===== src/rtl/lc3_pipeline_ctrl.sv =====
// LC-3 five-stage pipeline controller: startup sequencing, memory-access FSM, stall and forwarding control.
// Optional macro LC3_CTRL_BYPASS_EN enables operand forwarding; without it, RAW hazards cost a one-cycle stall.
module lc3_pipeline_ctrl (
    input  logic        clock,
    input  logic        reset,
    input  logic        complete_instr,
    input  logic        complete_data,
    input  logic [15:0] IR,
    input  logic [15:0] IR_Exec,
    input  logic [15:0] IMem_dout,
    input  logic [2:0]  NZP,
    input  logic [2:0]  psr,
    output logic        enable_updatePC,
    output logic        enable_fetch,
    output logic        enable_decode,
    output logic        enable_execute,
    output logic        enable_writeback,
    output logic        br_taken,
    output logic        bypass_alu_1,
    output logic        bypass_alu_2,
    output logic        bypass_mem_1,
    output logic [1:0]  mem_state
);

    typedef enum logic [1:0] {
        MEM_READ     = 2'd0,
        MEM_WRITE    = 2'd1,
        MEM_INDIRECT = 2'd2,
        MEM_IDLE     = 2'd3
    } memState_e;

    localparam logic [3:0] OP_BR  = 4'b0000;
    localparam logic [3:0] OP_ADD = 4'b0001;
    localparam logic [3:0] OP_LD  = 4'b0010;
    localparam logic [3:0] OP_ST  = 4'b0011;
    localparam logic [3:0] OP_AND = 4'b0101;
    localparam logic [3:0] OP_LDR = 4'b0110;
    localparam logic [3:0] OP_STR = 4'b0111;
    localparam logic [3:0] OP_NOT = 4'b1001;
    localparam logic [3:0] OP_LDI = 4'b1010;
    localparam logic [3:0] OP_STI = 4'b1011;
    localparam logic [3:0] OP_JMP = 4'b1100;

    memState_e   state_q, state_d;
    logic        memServed_q, memServed_d;
    logic        loadDone_q, loadDone_d;
    logic [1:0]  startCnt_q, startCnt_d;

    logic [3:0]  opExec, opDec;
    logic        execIsLoad, execIsAlu, execIsAlu2;
    logic        ctrlExec, ctrlDec, branchTaken;
    logic        fwdAlu1, fwdAlu2, fwdMem1, dataStall;

    // The fetched word and the offset/immediate fields never influence control.
    logic        unusedBits;
    assign unusedBits = ^{IMem_dout, IR[4:3], IR_Exec[8:0]};

    assign opExec = IR_Exec[15:12];
    assign opDec  = IR[15:12];

    assign execIsLoad = (opExec == OP_LD) || (opExec == OP_LDR) || (opExec == OP_LDI);
    assign execIsAlu2 = (opExec == OP_ADD) || (opExec == OP_AND);
    assign execIsAlu  = execIsAlu2 || (opExec == OP_NOT);

    // A BR with an empty condition field is the LC-3 NOP and never redirects the PC.
    assign ctrlExec = ((opExec == OP_BR) && (IR_Exec[11:9] != 3'b000)) || (opExec == OP_JMP);
    assign ctrlDec  = ((opDec == OP_BR) && (IR[11:9] != 3'b000)) || (opDec == OP_JMP);
    assign branchTaken = (opExec == OP_JMP) || ((opExec == OP_BR) && ((NZP & psr) != 3'b000));

    assign fwdAlu1 = execIsAlu && (IR[8:6] == IR_Exec[11:9]);
    assign fwdAlu2 = execIsAlu2 && !IR[5] && (IR[2:0] == IR_Exec[11:9]);
    assign fwdMem1 = execIsLoad && (IR[8:6] == IR_Exec[11:9]);

`ifdef LC3_CTRL_BYPASS_EN
    assign dataStall = 1'b0;
`else
    logic hazardStall_q, hazardStall_d;

    // Stall once per hazard; the second cycle lets the producer reach writeback.
    assign hazardStall_d = (fwdAlu1 || fwdAlu2 || fwdMem1) && !hazardStall_q;
    assign dataStall     = hazardStall_d;

    always_ff @(posedge clock or negedge reset) begin
        if (!reset) begin
            hazardStall_q <= 1'b0;
        end else begin
            hazardStall_q <= hazardStall_d;
        end
    end
`endif

    always_comb begin
        state_d     = state_q;
        memServed_d = memServed_q;
        loadDone_d  = loadDone_q;
        startCnt_d  = (startCnt_q == 2'd3) ? 2'd3 : startCnt_q + 2'd1;
        if (enable_execute) begin
            memServed_d = 1'b0;
            loadDone_d  = 1'b0;
        end
        case (state_q)
            MEM_IDLE: begin
                if (!memServed_q) begin
                    if ((opExec == OP_LD) || (opExec == OP_LDR)) begin
                        state_d = MEM_READ;
                    end else if ((opExec == OP_ST) || (opExec == OP_STR)) begin
                        state_d = MEM_WRITE;
                    end else if ((opExec == OP_LDI) || (opExec == OP_STI)) begin
                        state_d = MEM_INDIRECT;
                    end
                end
            end
            MEM_INDIRECT: begin
                if (complete_data) begin
                    state_d = (opExec == OP_LDI) ? MEM_READ : MEM_WRITE;
                end
            end
            MEM_READ: begin
                if (complete_data) begin
                    state_d     = MEM_IDLE;
                    memServed_d = 1'b1;
                    loadDone_d  = 1'b1;
                end
            end
            default: begin
                if (complete_data) begin
                    state_d     = MEM_IDLE;
                    memServed_d = 1'b1;
                    loadDone_d  = 1'b0;
                end
            end
        endcase
    end

    // Stall priority: memory access, then control flow, then instruction memory; data hazards add on top.
    always_comb begin
        enable_updatePC  = 1'b1;
        enable_fetch     = 1'b1;
        enable_decode    = (startCnt_q >= 2'd1);
        enable_execute   = (startCnt_q >= 2'd2);
        enable_writeback = (startCnt_q == 2'd3) || (memServed_q && loadDone_q);
        br_taken         = branchTaken;
`ifdef LC3_CTRL_BYPASS_EN
        bypass_alu_1     = fwdAlu1;
        bypass_alu_2     = fwdAlu2;
        bypass_mem_1     = fwdMem1;
`else
        bypass_alu_1     = 1'b0;
        bypass_alu_2     = 1'b0;
        bypass_mem_1     = 1'b0;
`endif
        if (state_q != MEM_IDLE) begin
            enable_updatePC  = 1'b0;
            enable_fetch     = 1'b0;
            enable_decode    = 1'b0;
            enable_execute   = 1'b0;
            enable_writeback = 1'b0;
        end else begin
            if (ctrlExec || ctrlDec) begin
                enable_updatePC = branchTaken;
                enable_fetch    = 1'b0;
            end else if (!complete_instr) begin
                enable_updatePC = 1'b0;
                enable_fetch    = 1'b0;
            end
            if (dataStall) begin
                enable_updatePC = 1'b0;
                enable_fetch    = 1'b0;
                enable_decode   = 1'b0;
            end
        end
        if (!reset) begin
            enable_updatePC  = 1'b1;
            enable_fetch     = 1'b1;
            enable_decode    = 1'b0;
            enable_execute   = 1'b0;
            enable_writeback = 1'b0;
            br_taken         = 1'b0;
            bypass_alu_1     = 1'b0;
            bypass_alu_2     = 1'b0;
            bypass_mem_1     = 1'b0;
        end
    end

    assign mem_state = state_q;

    always_ff @(posedge clock or negedge reset) begin
        if (!reset) begin
            state_q     <= MEM_IDLE;
            memServed_q <= 1'b0;
            loadDone_q  <= 1'b0;
            startCnt_q  <= 2'd0;
        end else begin
            state_q     <= state_d;
            memServed_q <= memServed_d;
            loadDone_q  <= loadDone_d;
            startCnt_q  <= startCnt_d;
        end
    end

endmodule


===== config.mk =====
export PLATFORM = ihp-sg13g2
export DESIGN_NAME = lc3_pipeline_ctrl
export DESIGN_NICKNAME = d
export VERILOG_FILES = /design/src/rtl/lc3_pipeline_ctrl.sv
export SDC_FILE = /design/constraint.sdc
export NUM_CORES = 1
export LEC_CHECK = 0
export ABC_AREA = 0
export BUFFER_PORTS_ARGS = -buffer_cell sg13g2_buf_2
export CAP_MARGIN = 40
export CORE_AREA = 24 24 87 90
export CTS_CLUSTER_SIZE = 7
export DETAILED_ROUTE_END_ITERATION = 7
export DIE_AREA = 0 0 111 114
export SLEW_MARGIN = 25
export SYNTH_ARGS = -nofsm -noshare
export SYNTH_HDL_FRONTEND = slang
export SYNTH_SLANG_ARGS = --single-unit

===== constraint.sdc =====
create_clock -name clock -period 2.9 [get_ports clock]
set_clock_uncertainty 0.15 [all_clocks]
set_input_delay 0 -clock clock [delete_from_list [all_inputs] [get_ports clock]]
set_output_delay 0 -clock clock [all_outputs]
set_load 0.005 [all_outputs]

==> results of run 1 <==
-- layout by cell type (no fill, tap or decap) --
| cell type | Yosys | routed |
|---|---|---|
| xnor2_1 | 3 | 3 |
| nor2b_2 | 1 | 1 |
| a21oi_1 | 4 | 4 |
| dlygate4sd3_1 | 0 | 3 |
| inv_1 | 7 | 8 |
| nor2_1 | 8 | 8 |
| buf_1 | 3 | 1 |
| and4_1 | 1 | 1 |
| nand2_1 | 6 | 6 |
| nor2_2 | 1 | 1 |
| nand4_1 | 1 | 1 |
| tielo | 1 | 3 |
| nor4_1 | 3 | 3 |
| mux2_1 | 2 | 2 |
| or2_1 | 2 | 2 |
| and3_1 | 1 | 1 |
| nand3b_1 | 1 | 1 |
| dfrbpq_1 | 7 | 7 |
| a22oi_1 | 3 | 3 |
| buf_2 | 0 | 41 |
| or2_2 | 1 | 1 |
| o21ai_1 | 8 | 8 |
| nor4_2 | 1 | 1 |
| nor2b_1 | 1 | 1 |
| nor3_2 | 1 | 1 |
| nand3_1 | 4 | 4 |
| nand2b_1 | 2 | 2 |
| xor2_1 | 4 | 4 |
| nor3_1 | 1 | 1 |
-- flip-flops by register name, indices dropped and copies added, names as in the netlist --
register / count
mem_state: 2
startCnt_q: 2
hazardStall_q: 1
loadDone_q: 1
memServed_q: 1
-- metal layers --
layer   wire (um)  share of wire, %  global-route usage [%]
Metal3       1391                47                   5.513
Metal5          0                 0                       0
Metal4         14              0.47                       0
Metal2       1582                53                   8.369
-- kinds of logic after synthesis --
logic type | count (synthesis) | share of synthesized area (%)
other cells | 1 | 0.6994
xor+xnor | 7 | 9.791
compound gates | 15 | 13.63
mux | 2 | 3.497
flops | 7 | 33.05
buf+inv | 10 | 5.770
simple gates | 36 | 33.57
-- area by class of cell --
cell class	instances	area, um2
fill	260	2339
multi-input combinational	60	627.8
timing repair buffer	42	401.0
sequential	7	342.9
inverter	7	38.10
clock buffer	3	27.22
tie	3	21.77
clock inverter	1	5.443
-- stage by stage --
stage / setup slack (ps) / area, um2 / total power, mW / util [%]
CTS: 1515 / 1464 / 0.3631 / 38.50
floorplan: 1944 / 1052 / 0.2516 / -
global route: 1390 / 1464 / 0.3902 / 38.50
detailed placement: 1866 / 1383 / 0.3097 / 36.36
global placement: 1865 / 1383 / 0.3076 / 36.36
finish: 1512 / 1464 / 0.3605 / 38.50
-- critical path: stages, from the launching register on --
cell and delay, ps:
dfrbpq_1 230, nor2_2 150, nand4_1 140, o21ai_1 80, nand3_1 110, o21ai_1 40, dlygate4sd3_1 370
-- synth_stat cells --
| master | n | area [um2] |
|---|---|---|
| nor2_2 | 1 | 10.89 |
| nor4_1 | 3 | 32.66 |
| nor2b_1 | 1 | 9.072 |
| nor3_2 | 1 | 16.33 |
| dfrbpq_1 | 7 | 342.9 |
| nor2b_2 | 1 | 12.70 |
| nor4_2 | 1 | 21.77 |
| nor3_1 | 1 | 9.072 |
| buf_1 | 3 | 21.77 |
| o21ai_1 | 8 | 72.58 |
| or2_1 | 2 | 18.14 |
| a21oi_1 | 4 | 36.29 |
| nand2b_1 | 2 | 18.14 |
| xnor2_1 | 3 | 43.55 |
| nand3_1 | 4 | 36.29 |
| xor2_1 | 4 | 58.06 |
| and3_1 | 1 | 12.70 |
| nand4_1 | 1 | 10.89 |
| inv_1 | 7 | 38.10 |
| nand3b_1 | 1 | 12.70 |
| and4_1 | 1 | 14.52 |
| tielo | 1 | 7.258 |
| or2_2 | 1 | 10.89 |
| nor2_1 | 8 | 58.06 |
| nand2_1 | 6 | 43.55 |
| mux2_1 | 2 | 36.29 |
| a22oi_1 | 3 | 32.55 |
-- worst max path at each step --
stage,from,end,cells past startpoint
after floorplan,mem_state[1],mem_state[0],4
after global placement,mem_state[1],mem_state[0],4
after detailed placement,mem_state[1],mem_state[0],4
after CTS,mem_state[1],mem_state[1],6
after global routing,mem_state[1],mem_state[1],6
final,mem_state[1],mem_state[1],6
-- power by group through the flow --
stage               clock (mW)  combinational, mW  sequential [mW]
detailed placement           0              0.128            0.181
CTS                     0.0444              0.138            0.181
floorplan                    0             0.0741            0.177
global route            0.0505              0.157            0.183
global placement             0              0.126            0.181
finish                  0.0432              0.136            0.181
-- repair_timing --
action	in CTS	in global routing
setup buffers	0	0
endpoints found under the hold margin	7	0
hold buffers	3	0
==> key figures, run 1 <==
Floorplan
  – Die outline width: 111 um
  – Starting Density: between 20% and 30%
  – # IOs: ~70
  – Taps Inserted: 0
  – Chip height: 114 um
  – Core Footprint: 3803 um2
  – Die area: about 13000 um2
  – Row count: 16

Timing
  – Final Max Tran Viols: 0
  – Period utilization: a little under half
  – Max-fanout violation count: 0
  – Hold Slack: about 12 ps
  – Final hold violations: 0
  – Unrepaired setup endpoints after global routing: no
  – Slew margin rel.: about 93%
  – Fin crit period: 1388 ps
  – TNS Setup: 0 ps
  – Final setup vio count: 0
  – Worst-margin pin slew: about 180 ps
  – Fmax: slightly above 700 MHz

Routing
  – DRC: 0
  – First drt pass iteration count: 4
  – Vias per cell: approximately 5.2
  – 1st-iter DRT viols: 27
  – Drt wl/cell: roughly 24 um
  – DR vias: 635
  – ANT nets after route: 0
  – Final wirelength: ~3000 um

Global route
  – Initial antenna violation count: 0
  – First-pass GRT wire length: about 4500 um
  – Vias in the first global route: 677
  – Total grt overflow: 0
  – Tot GR Track Use: about 3.4%
  – Pin count of the biggest net entering global routing: 9

Power and ir drop
  – Max VDD drop: 0.7371 mV
  – PwrDens: roughly 250 nW/um2
  – Pleak: roughly 150 nW
  – Internal: roughly 0.26 mW
  – Switching power: 0.1039 mW
  – Combinational Power Share: between 30% and 40%
  – Sw Ratio: 28.83%
  – Sequential Power Share: around 50%
  – Clock share of power: a little under an eighth

Placed design
  – Hpwl dp: 2607 um
  – Placer Congestion: around 0.54
  – Inst Count DP: 116
  – PortBufs: 38

Yosys
  – Yosys cell types: 27
  – Seq/Total Area, Yosys: about 33%
  – Mean post-synth cell area: 13.31 um2
  – Area of the mapped netlist: slightly above 1000 um2
  – Post-Syn Instances: 78
  – Ys Warns: 1
  – Synthesized flop and latch total: 7

Clock network
  – CTS tree: done
  – Total CTS buffers: 3
  – Clock Tree Buf Depth: 2
  – Resize count post-CTS: 0
  – Clock sink total: 7
  – Max H-tree Level: 1
  – Worst-path clk slew: ~50 ps
  – Root Driver: buf_2
  – Clock Latency Late Sink: about 150 ps

Worst setup path
  – Startpoint Class: flop
  – Kind of critical path: reg -> reg
  – Required @ worst endpoint: between 2000 and 3000 ps
  – Reg2Reg Capture Point: mem_state[1]
  – CP arrival: about 1300 ps
  – R2R Setup Slk: ~1500 ps
  – Reg2Reg Launch Point: mem_state[1]
  – FF-to-FF path depth: 6
  – Crit. End Element: flop
  – Largest fanout on the critical path: 6

Min path
  – Min-Delay Path Class: in -> reg
  – HP Start: IR_Exec[12]
  – Hold Path Depth: 4
  – Sink of the worst hold path: hazardStall_q

Run status
  – Status: complete, no violations

Final layout
  – Share of layout cells above drive strength 1: 37.40%
  – Layout net count: 182
  – Non-Filler Instances: around 120
  – Ant. Diodes: 0
  – Layout area overhead: 41.08%

Flow run
  – Max-cap violation count: 0
Power figures use the tool's default switching activity.
==> run 2, diff against run 1 <==
Settings changed: ABC_AREA 0 to 1.
Clock period 2.9 ns to 1.3 ns, I/O delays scaled along.
==> run 2 against run 1 <==
  * The flow now finishes with violations (negative hold slack)
  * Via count increased by 10%
  * Cell count increased by 15%
  * Worst hold slack got worse by 16 ps
  * Largest power group unchanged
  * Design area increased by 6.1%
  * Area after synthesis increased by 8.4%
  * Core utilization increased by 2.3 points
  * Critical path type is now in -> out
  * Setup slack got worse by 1400 ps
==> key figures, run 2 <==
Final layout
  – Final instance area: 1553 um2 (+6.1%)
  – Share of layout cells above drive strength 1: 38.73% (+1.3 points)
  – Layout net count: 201 (+10%)
  – # fillers: 274 (+5.4%)
  – Most common cell after layout, fill and taps aside: buf_2
  – Layout area overhead: 38.06%
  – Ant. Diodes: 0 (unchanged)
  – Most frequent cells in the layout: buf_2, nand2_1, nor2_1

Power and ir drop
  – Pleak: 144.1 nW (-5.0%)
  – PwrDens: 506.6 nW/um2 (+110%)
  – Max VDD drop: 2.000 mV (+170%)

Yosys
  – Largest family of logic cells by synthesized area: simple AND/OR/NAND/NOR gates
  – Multiplexer share of the synthesized area: 0% (-3.5 points)
  – Synth area leaders: dfrbpq_1, nand2_1, nor2_1
  – Compound-Gate Fraction of Synth Area: 9.355% (-4.3 points)
  – Synthesized flop and latch total: 7 (unchanged)
  – Predominant post-synthesis flop cell: dfrbpq_1
  – Seq/Total Area, Yosys: 30.48% (-2.6 points)
  – Area leader, netlist: dfrbpq_1
  – Post-synthesis xor/xnor area fraction: 7.742% (-2.0 points)
  – Yosys cell types: 23 (-15%)
  – Post-Syn Instances: 97 (+24%)
  – Post-synth top area share: 30.48% (-2.6 points)
  – Leading cell type by number of instances after synthesis: nand2_1
  – Mean post-synth cell area: 11.60 um2 (-13%)
  – Simple-gate area share of the yosys netlist: 43.39% (+9.8 points)
  – Ys Warns: 1 (unchanged)
  – Synth cell count leaders: nand2_1, nor2_1, inv_1, dfrbpq_1, o21ai_1
  – Area of the mapped netlist: 1125 um2 (+8.4%)

Timing
  – TNS Setup: 0 ps (unchanged)
  – Slew margin rel.: 92.34% (-0.66 points)
  – Final setup vio count: 0 (unchanged)
  – Worst-margin pin slew: 192.2 ps (+16.65 ps)
  – Final Max Tran Viols: 0 (unchanged)
  – Fmax: 859.1 MHz
  – Max-fanout violation count: 0 (unchanged)
  – Fin crit period: between 1000 and 1500 ps
  – Period utilization: between 80% and 90%
  – Final hold violations: 1 (+1)
  – Unrepaired setup endpoints after global routing: no
  – Hold Slack: -4.326 ps (-16.34 ps)

Clock network
  – Clock Latency Late Sink: 150 ps (about the same)
  – Clock sink total: 7 (unchanged)
  – Worst-path clk slew: 40 ps (about the same)
  – Max H-tree Level: 1 (unchanged)
  – Root Driver: buf_2
  – Total CTS buffers: 3 (unchanged)
  – CTS tree: done
  – Clock Tree Buf Depth: 2 (unchanged)

Placed design
  – Hpwl dp: 2760 um (+5.9%)
  – Placer Congestion: 0.5443 (+1.7%)
  – PortBufs: 38 (unchanged)
  – Dpl cell area: 1470 um2 (+6.3%)

Floorplan
  – Taps Inserted: 0 (unchanged)
  – Row count: 16 (unchanged)
  – Die area: 12650 um2 (unchanged)
  – Core Footprint: 3803 um2 (unchanged)
  – Starting Density: 29.58% (+2.3 points)
  – Die outline width: 111 um (unchanged)
  – # IOs: 69 (unchanged)
  – Chip height: 114 um (unchanged)

Worst setup path
  – CP arrival: 1010 ps (-260 ps)
  – Startpoint Class: input port
  – CP max stage cell: dlygate4sd3_1
  – CP most frequent cell: nand2_1
  – Crit path largest cell delay: 360 ps (about the same)
  – CP Launch Point: IR_Exec[14]
  – Required @ worst endpoint: 1150 ps (-1630 ps)
  – Kind of critical path: in -> out
  – Reg2Reg Launch Point: memServed_q
  – CP cell instances: dlygate4sd3_1 > buf_2 > nand2_1 > nor2b_1 > nand2_1 > nand2_2 > a21oi_2 > nand2_1 > nand3_1 > buf_2
  – Crit path buf inv count: 3 (+2)
  – Crit. End Element: output pin
  – Delay-heaviest family, CP: buffers and inverters
  – Largest fanout on the critical path: 3 (-3)
  – R2R Setup Slk: 340 ps (-1170 ps)

Global route
  – Pin count of the biggest net entering global routing: 7 (-2)
  – Total grt overflow: 0 (unchanged)
  – Initial antenna violation count: 0 (unchanged)
  – Vias in the first global route: 749 (+11%)
  – First-pass GRT wire length: 4766 um (+5.7%)
  – Tot GR Track Use: 3.509% (+0.13 points)

Flow run
  – Max-cap violation count: 0 (unchanged)

Routing
  – First drt pass iteration count: 3 (-1)
  – DR vias: 699 (+10%)
  – Final wirelength: 3088 um (+3.3%)
  – 1st-iter DRT viols: 40 (+48%)
  – Drt wl/cell: 21.75 um (-10%)
  – Vias per cell: 4.923 (-4.7%)
  – DRC: 0 (unchanged)
  – ANT nets after route: 0 (unchanged)

Min path
  – HP Start: IR_Exec[15]
  – Min-Delay Path Class: in -> reg

Run status
  – Status: finished, violations left
  – Failing checks: negative hold slack
[run 2: final timing paths]
path                                    to  cells after the start
max                        enable_updatePC                     10
min                           mem_state[0]                      5
max reg2reg                   mem_state[1]                      5
min reg2reg                  startCnt_q[0]                      1
max in group asynchronous     mem_state[0]                      3
min in group asynchronous    startCnt_q[1]                      2
[run 2: layout make-up]
cell class | instances | area, um2 | share of cell area, %
tie | 3 | 21.77 | 1.402
timing repair buffer | 42 | 401.0 | 25.82
multi-input combinational | 74 | 680.4 | 43.81
sequential | 7 | 344.7 | 22.20
inverter | 12 | 72.58 | 4.673
clock inverter | 1 | 5.443 | 0.3505
clock buffer | 3 | 27.22 | 1.752
[run 2: cell families (layout without fill, tap and decap cells)]
kind of cell,after synthesis,after routing
simple gates,57,57
buf+inv,15,58
compound gates,11,11
xor+xnor,6,6
other cells,1,3
flops,7,7
[run 2: where the power goes]
group          total (mW)  internal (mW)  switching, mW
clock              0.0976         0.0478         0.0496
sequential          0.395          0.366         0.0283
combinational       0.295          0.135          0.160
total               0.787          0.549          0.238
[run 2: routing by layer]
metal,vias to the layer above,global-route usage [%],routed length (um)
Metal3,6,5.541,1398
Metal4,0,0,10
Metal1,389,-,-
Metal2,304,8.947,1679
Metal5,-,0,0
[run 2: worst reg2reg max path: stages (launching register included)]
cell and delay [ps]:
dfrbpq_1 190, inv_1 60, nand3_1 100, o21ai_1 190, nand2_1 90, o21ai_1 50
[run 2: timing repair]
action	in CTS	in global routing
hold buffers	4	0
hold endpoints to repair	7	0
resized for setup	0	1
setup endpoints to repair	0	1
setup buffers	0	0
[run 2: metrics by stage]
stage / cells / power, mW / hold slack, ps / util [%] / setup slack [ps]
finish: 142 / 0.7869 / -4.326 / 40.84 / 136.0
detailed placement: 135 / 0.6889 / 66.20 / 38.65 / 347.6
floorplan: 99 / 0.5565 / -119.0 / - / 429.8
global placement: 135 / 0.6783 / 58.85 / 38.65 / 368.0
CTS: 143 / 0.8118 / 46.61 / 41.22 / 51.06
global route: 142 / 0.8556 / 21.28 / 40.84 / 18.65
==> run 3, diff against run 2 <==
Settings changed: CORE_AREA 24 24 87 90 to 18 18 81 84, DIE_AREA 0 0 111 114 to 0 0 99 102.
==> run 3 against run 2 <==
  * The flow now finishes without violations
  * Die area fell by 20%
  * Cell count increased by 0.70%
  * Clock power down 1%
  * Maximum frequency down 4.3%
  * Flip-flop and latch count unchanged
  * Combinational power grew 5%
  * Design area rose by 1.1%
  * Wire length shrank 11%
  * Critical path type is now reg -> reg
  * Via count down 4.7%
  * Setup slack got worse by 52 ps
==> key figures, run 3 (synthesized netlist as in run 2, its figures left out) <==
Run status
  – Status: complete, no violations

Floorplan
  – Starting Density: 28.05% (-1.5 points)
  – Row count: 17 (+1)
  – Die area: 10100 um2 (-20%)
  – Taps Inserted: 0 (unchanged)
  – # IOs: 69 (unchanged)
  – Die outline width: 99 um (-11%)
  – Core Footprint: 4010 um2 (+5.4%)
  – Chip height: 102 um (-11%)

Worst setup path
  – CP most frequent cell: o21ai_1
  – CP arrival: 1090 ps (+80 ps)
  – CP Launch Point: mem_state[1]
  – Largest fanout on the critical path: 4 (+1)
  – Reg2Reg Launch Point: mem_state[1]
  – Startpoint Class: flop
  – Crit. End Element: flop
  – Kind of critical path: reg -> reg
  – CP cell instances: inv_1 > nand4_1 > o21ai_1 > dlygate4sd3_1 > nand2_1 > o21ai_1
  – Crit path buf inv count: 2 (-1)
  – Crit path largest cell delay: 380 ps (+20 ps)
  – Required @ worst endpoint: 1180 ps (+30 ps)
  – CP max stage cell: dlygate4sd3_1
  – Delay-heaviest family, CP: buffers and inverters

Placed design
  – Hpwl dp: 2447 um (-11%)
  – Placer Congestion: 0.5461 (+0.33%)
  – PortBufs: 38 (unchanged)

Final layout
  – Most common cell after layout, fill and taps aside: buf_2
  – Ant. Diodes: 0 (unchanged)
  – # fillers: 283 (+3.3%)
  – Layout net count: 202 (+0.50%)
  – Most frequent cells in the layout: buf_2, nand2_1, nor2_1
  – FF/Latch Area: 344.7 um2 (unchanged)
  – Multi-input gate area: 680.4 um2 (unchanged)
  – Share of layout cells above drive strength 1: 38.46% (-0.27 points)
  – Final Util: 39.14% (-1.7 points)
  – Layout area overhead: 39.52%

Routing
  – ANT nets after route: 0 (unchanged)
  – DR vias: 666 (-4.7%)
  – First drt pass iteration count: 2 (-1)
  – Vias per cell: 4.657 (-5.4%)
  – Final wirelength: 2762 um (-11%)
  – 1st-iter DRT viols: 14 (-65%)
  – Drt wl/cell: 19.31 um (-11%)
  – DRC: 0 (unchanged)

Min path
  – Min-Delay Path Class: in -> reg
  – HP Start: IR_Exec[13]

Timing
  – Fin crit period: 1216 ps (+51.99 ps)
  – Final hold violations: 0 (-1)
  – Final setup vio count: 0 (unchanged)
  – Final Max Tran Viols: 0 (unchanged)
  – Max-fanout violation count: 0 (unchanged)
  – Period utilization: 93.54% (+4.0 points)
  – Worst-margin pin slew: 189.3 ps (-2.925 ps)
  – Slew margin rel.: 92.45% (+0.12 points)
  – TNS Setup: 0 ps (unchanged)
  – Unrepaired setup endpoints after global routing: no
  – Fmax: 822.3 MHz (-4.3%)

Global route
  – Initial antenna violation count: 0 (unchanged)
  – Total grt overflow: 0 (unchanged)
  – First-pass GRT wire length: 4327 um (-9.2%)
  – Tot GR Track Use: 3.911% (+0.40 points)
  – Vias in the first global route: 735 (-1.9%)
  – Pin count of the biggest net entering global routing: 7 (unchanged)

Clock network
  – Clock Tree Buf Depth: 2 (unchanged)
  – Post-CTS Setup Bufs: 0 (unchanged)
  – Clock sink total: 7 (unchanged)
  – Max H-tree Level: 1 (unchanged)
  – Worst-path clk slew: 50 ps (about the same)
  – Root Driver: buf_2
  – Clock Latency Late Sink: 150 ps (about the same)
  – Total CTS buffers: 3 (unchanged)
  – CTS tree: done

Flow run
  – Max-cap violation count: 0 (unchanged)

Power and ir drop
  – Max VDD drop: 4.432 mV (+120%)
  – PwrDens: 508.6 nW/um2 (+0.40%)
  – Pleak: 157.2 nW (+9.1%)
-- run 3: final timing paths --
kind	slack [ps]	cells past startpoint	end
max reg2reg	80	6	mem_state[0]
min	30	5	mem_state[1]
max	80	6	mem_state[0]
min in group asynchronous	250	2	hazardStall_q
min reg2reg	150	1	startCnt_q[0]
max in group asynchronous	520	3	loadDone_q
-- run 3: area by class of cell --
type,instances,share of cell area [%]
clock buffers,3,1.734
repair buffers,43,26.59
flip-flops and latches,7,21.97
clock inverters,1,0.3468
multi-input cells,74,43.35
tie cells,3,1.387
inverters,12,4.624
-- run 3: power by group --
group	switching (mW)	internal, mW	total (mW)
Clock	0.0483	0.0478	0.0962
Sequential	0.0252	0.366	0.392
Combinational	0.158	0.152	0.310
-- run 3: worst min-delay path, stage by stage --
cell     delay, ps
buf_2           90
nand2_1         60
a21oi_1         60
nand2_1         40
o21ai_1         40
-- run 3: metal layers --
layer	vias up	routed length [um]	track usage, %
Metal5	-	0	0
Metal4	0	23	0.1410
Metal3	5	1168	5.946
Metal2	268	1570	9.967
Metal1	393	-	-
-- run 3: metrics by stage --
| stage | cell area (um2) | setup WS (ps) | hold slack [ps] | total power [mW] | instances |
|---|---|---|---|---|---|
| after global placement | 1470 | 368.5 | 40.39 | 0.6734 | 135 |
| after global routing | 1569 | 14.16 | 49.90 | 0.8595 | 143 |
| after floorplan | 1139 | 429.8 | -119.0 | 0.5565 | 99 |
| after CTS | 1568 | 59.58 | 36.48 | 0.8057 | 143 |
| after detailed placement | 1470 | 353.7 | 44.10 | 0.6832 | 135 |
| final | 1569 | 83.97 | 33.31 | 0.7983 | 143 |
-- run 3: repair_timing --
| action | 4_1_cts | 5_1_grt |
|---|---|---|
| gates resized for setup | 0 | 1 |
| setup endpoints to repair | 0 | 1 |
| endpoints found under the hold margin | 5 | 0 |
| hold buffers | 4 | 0 |
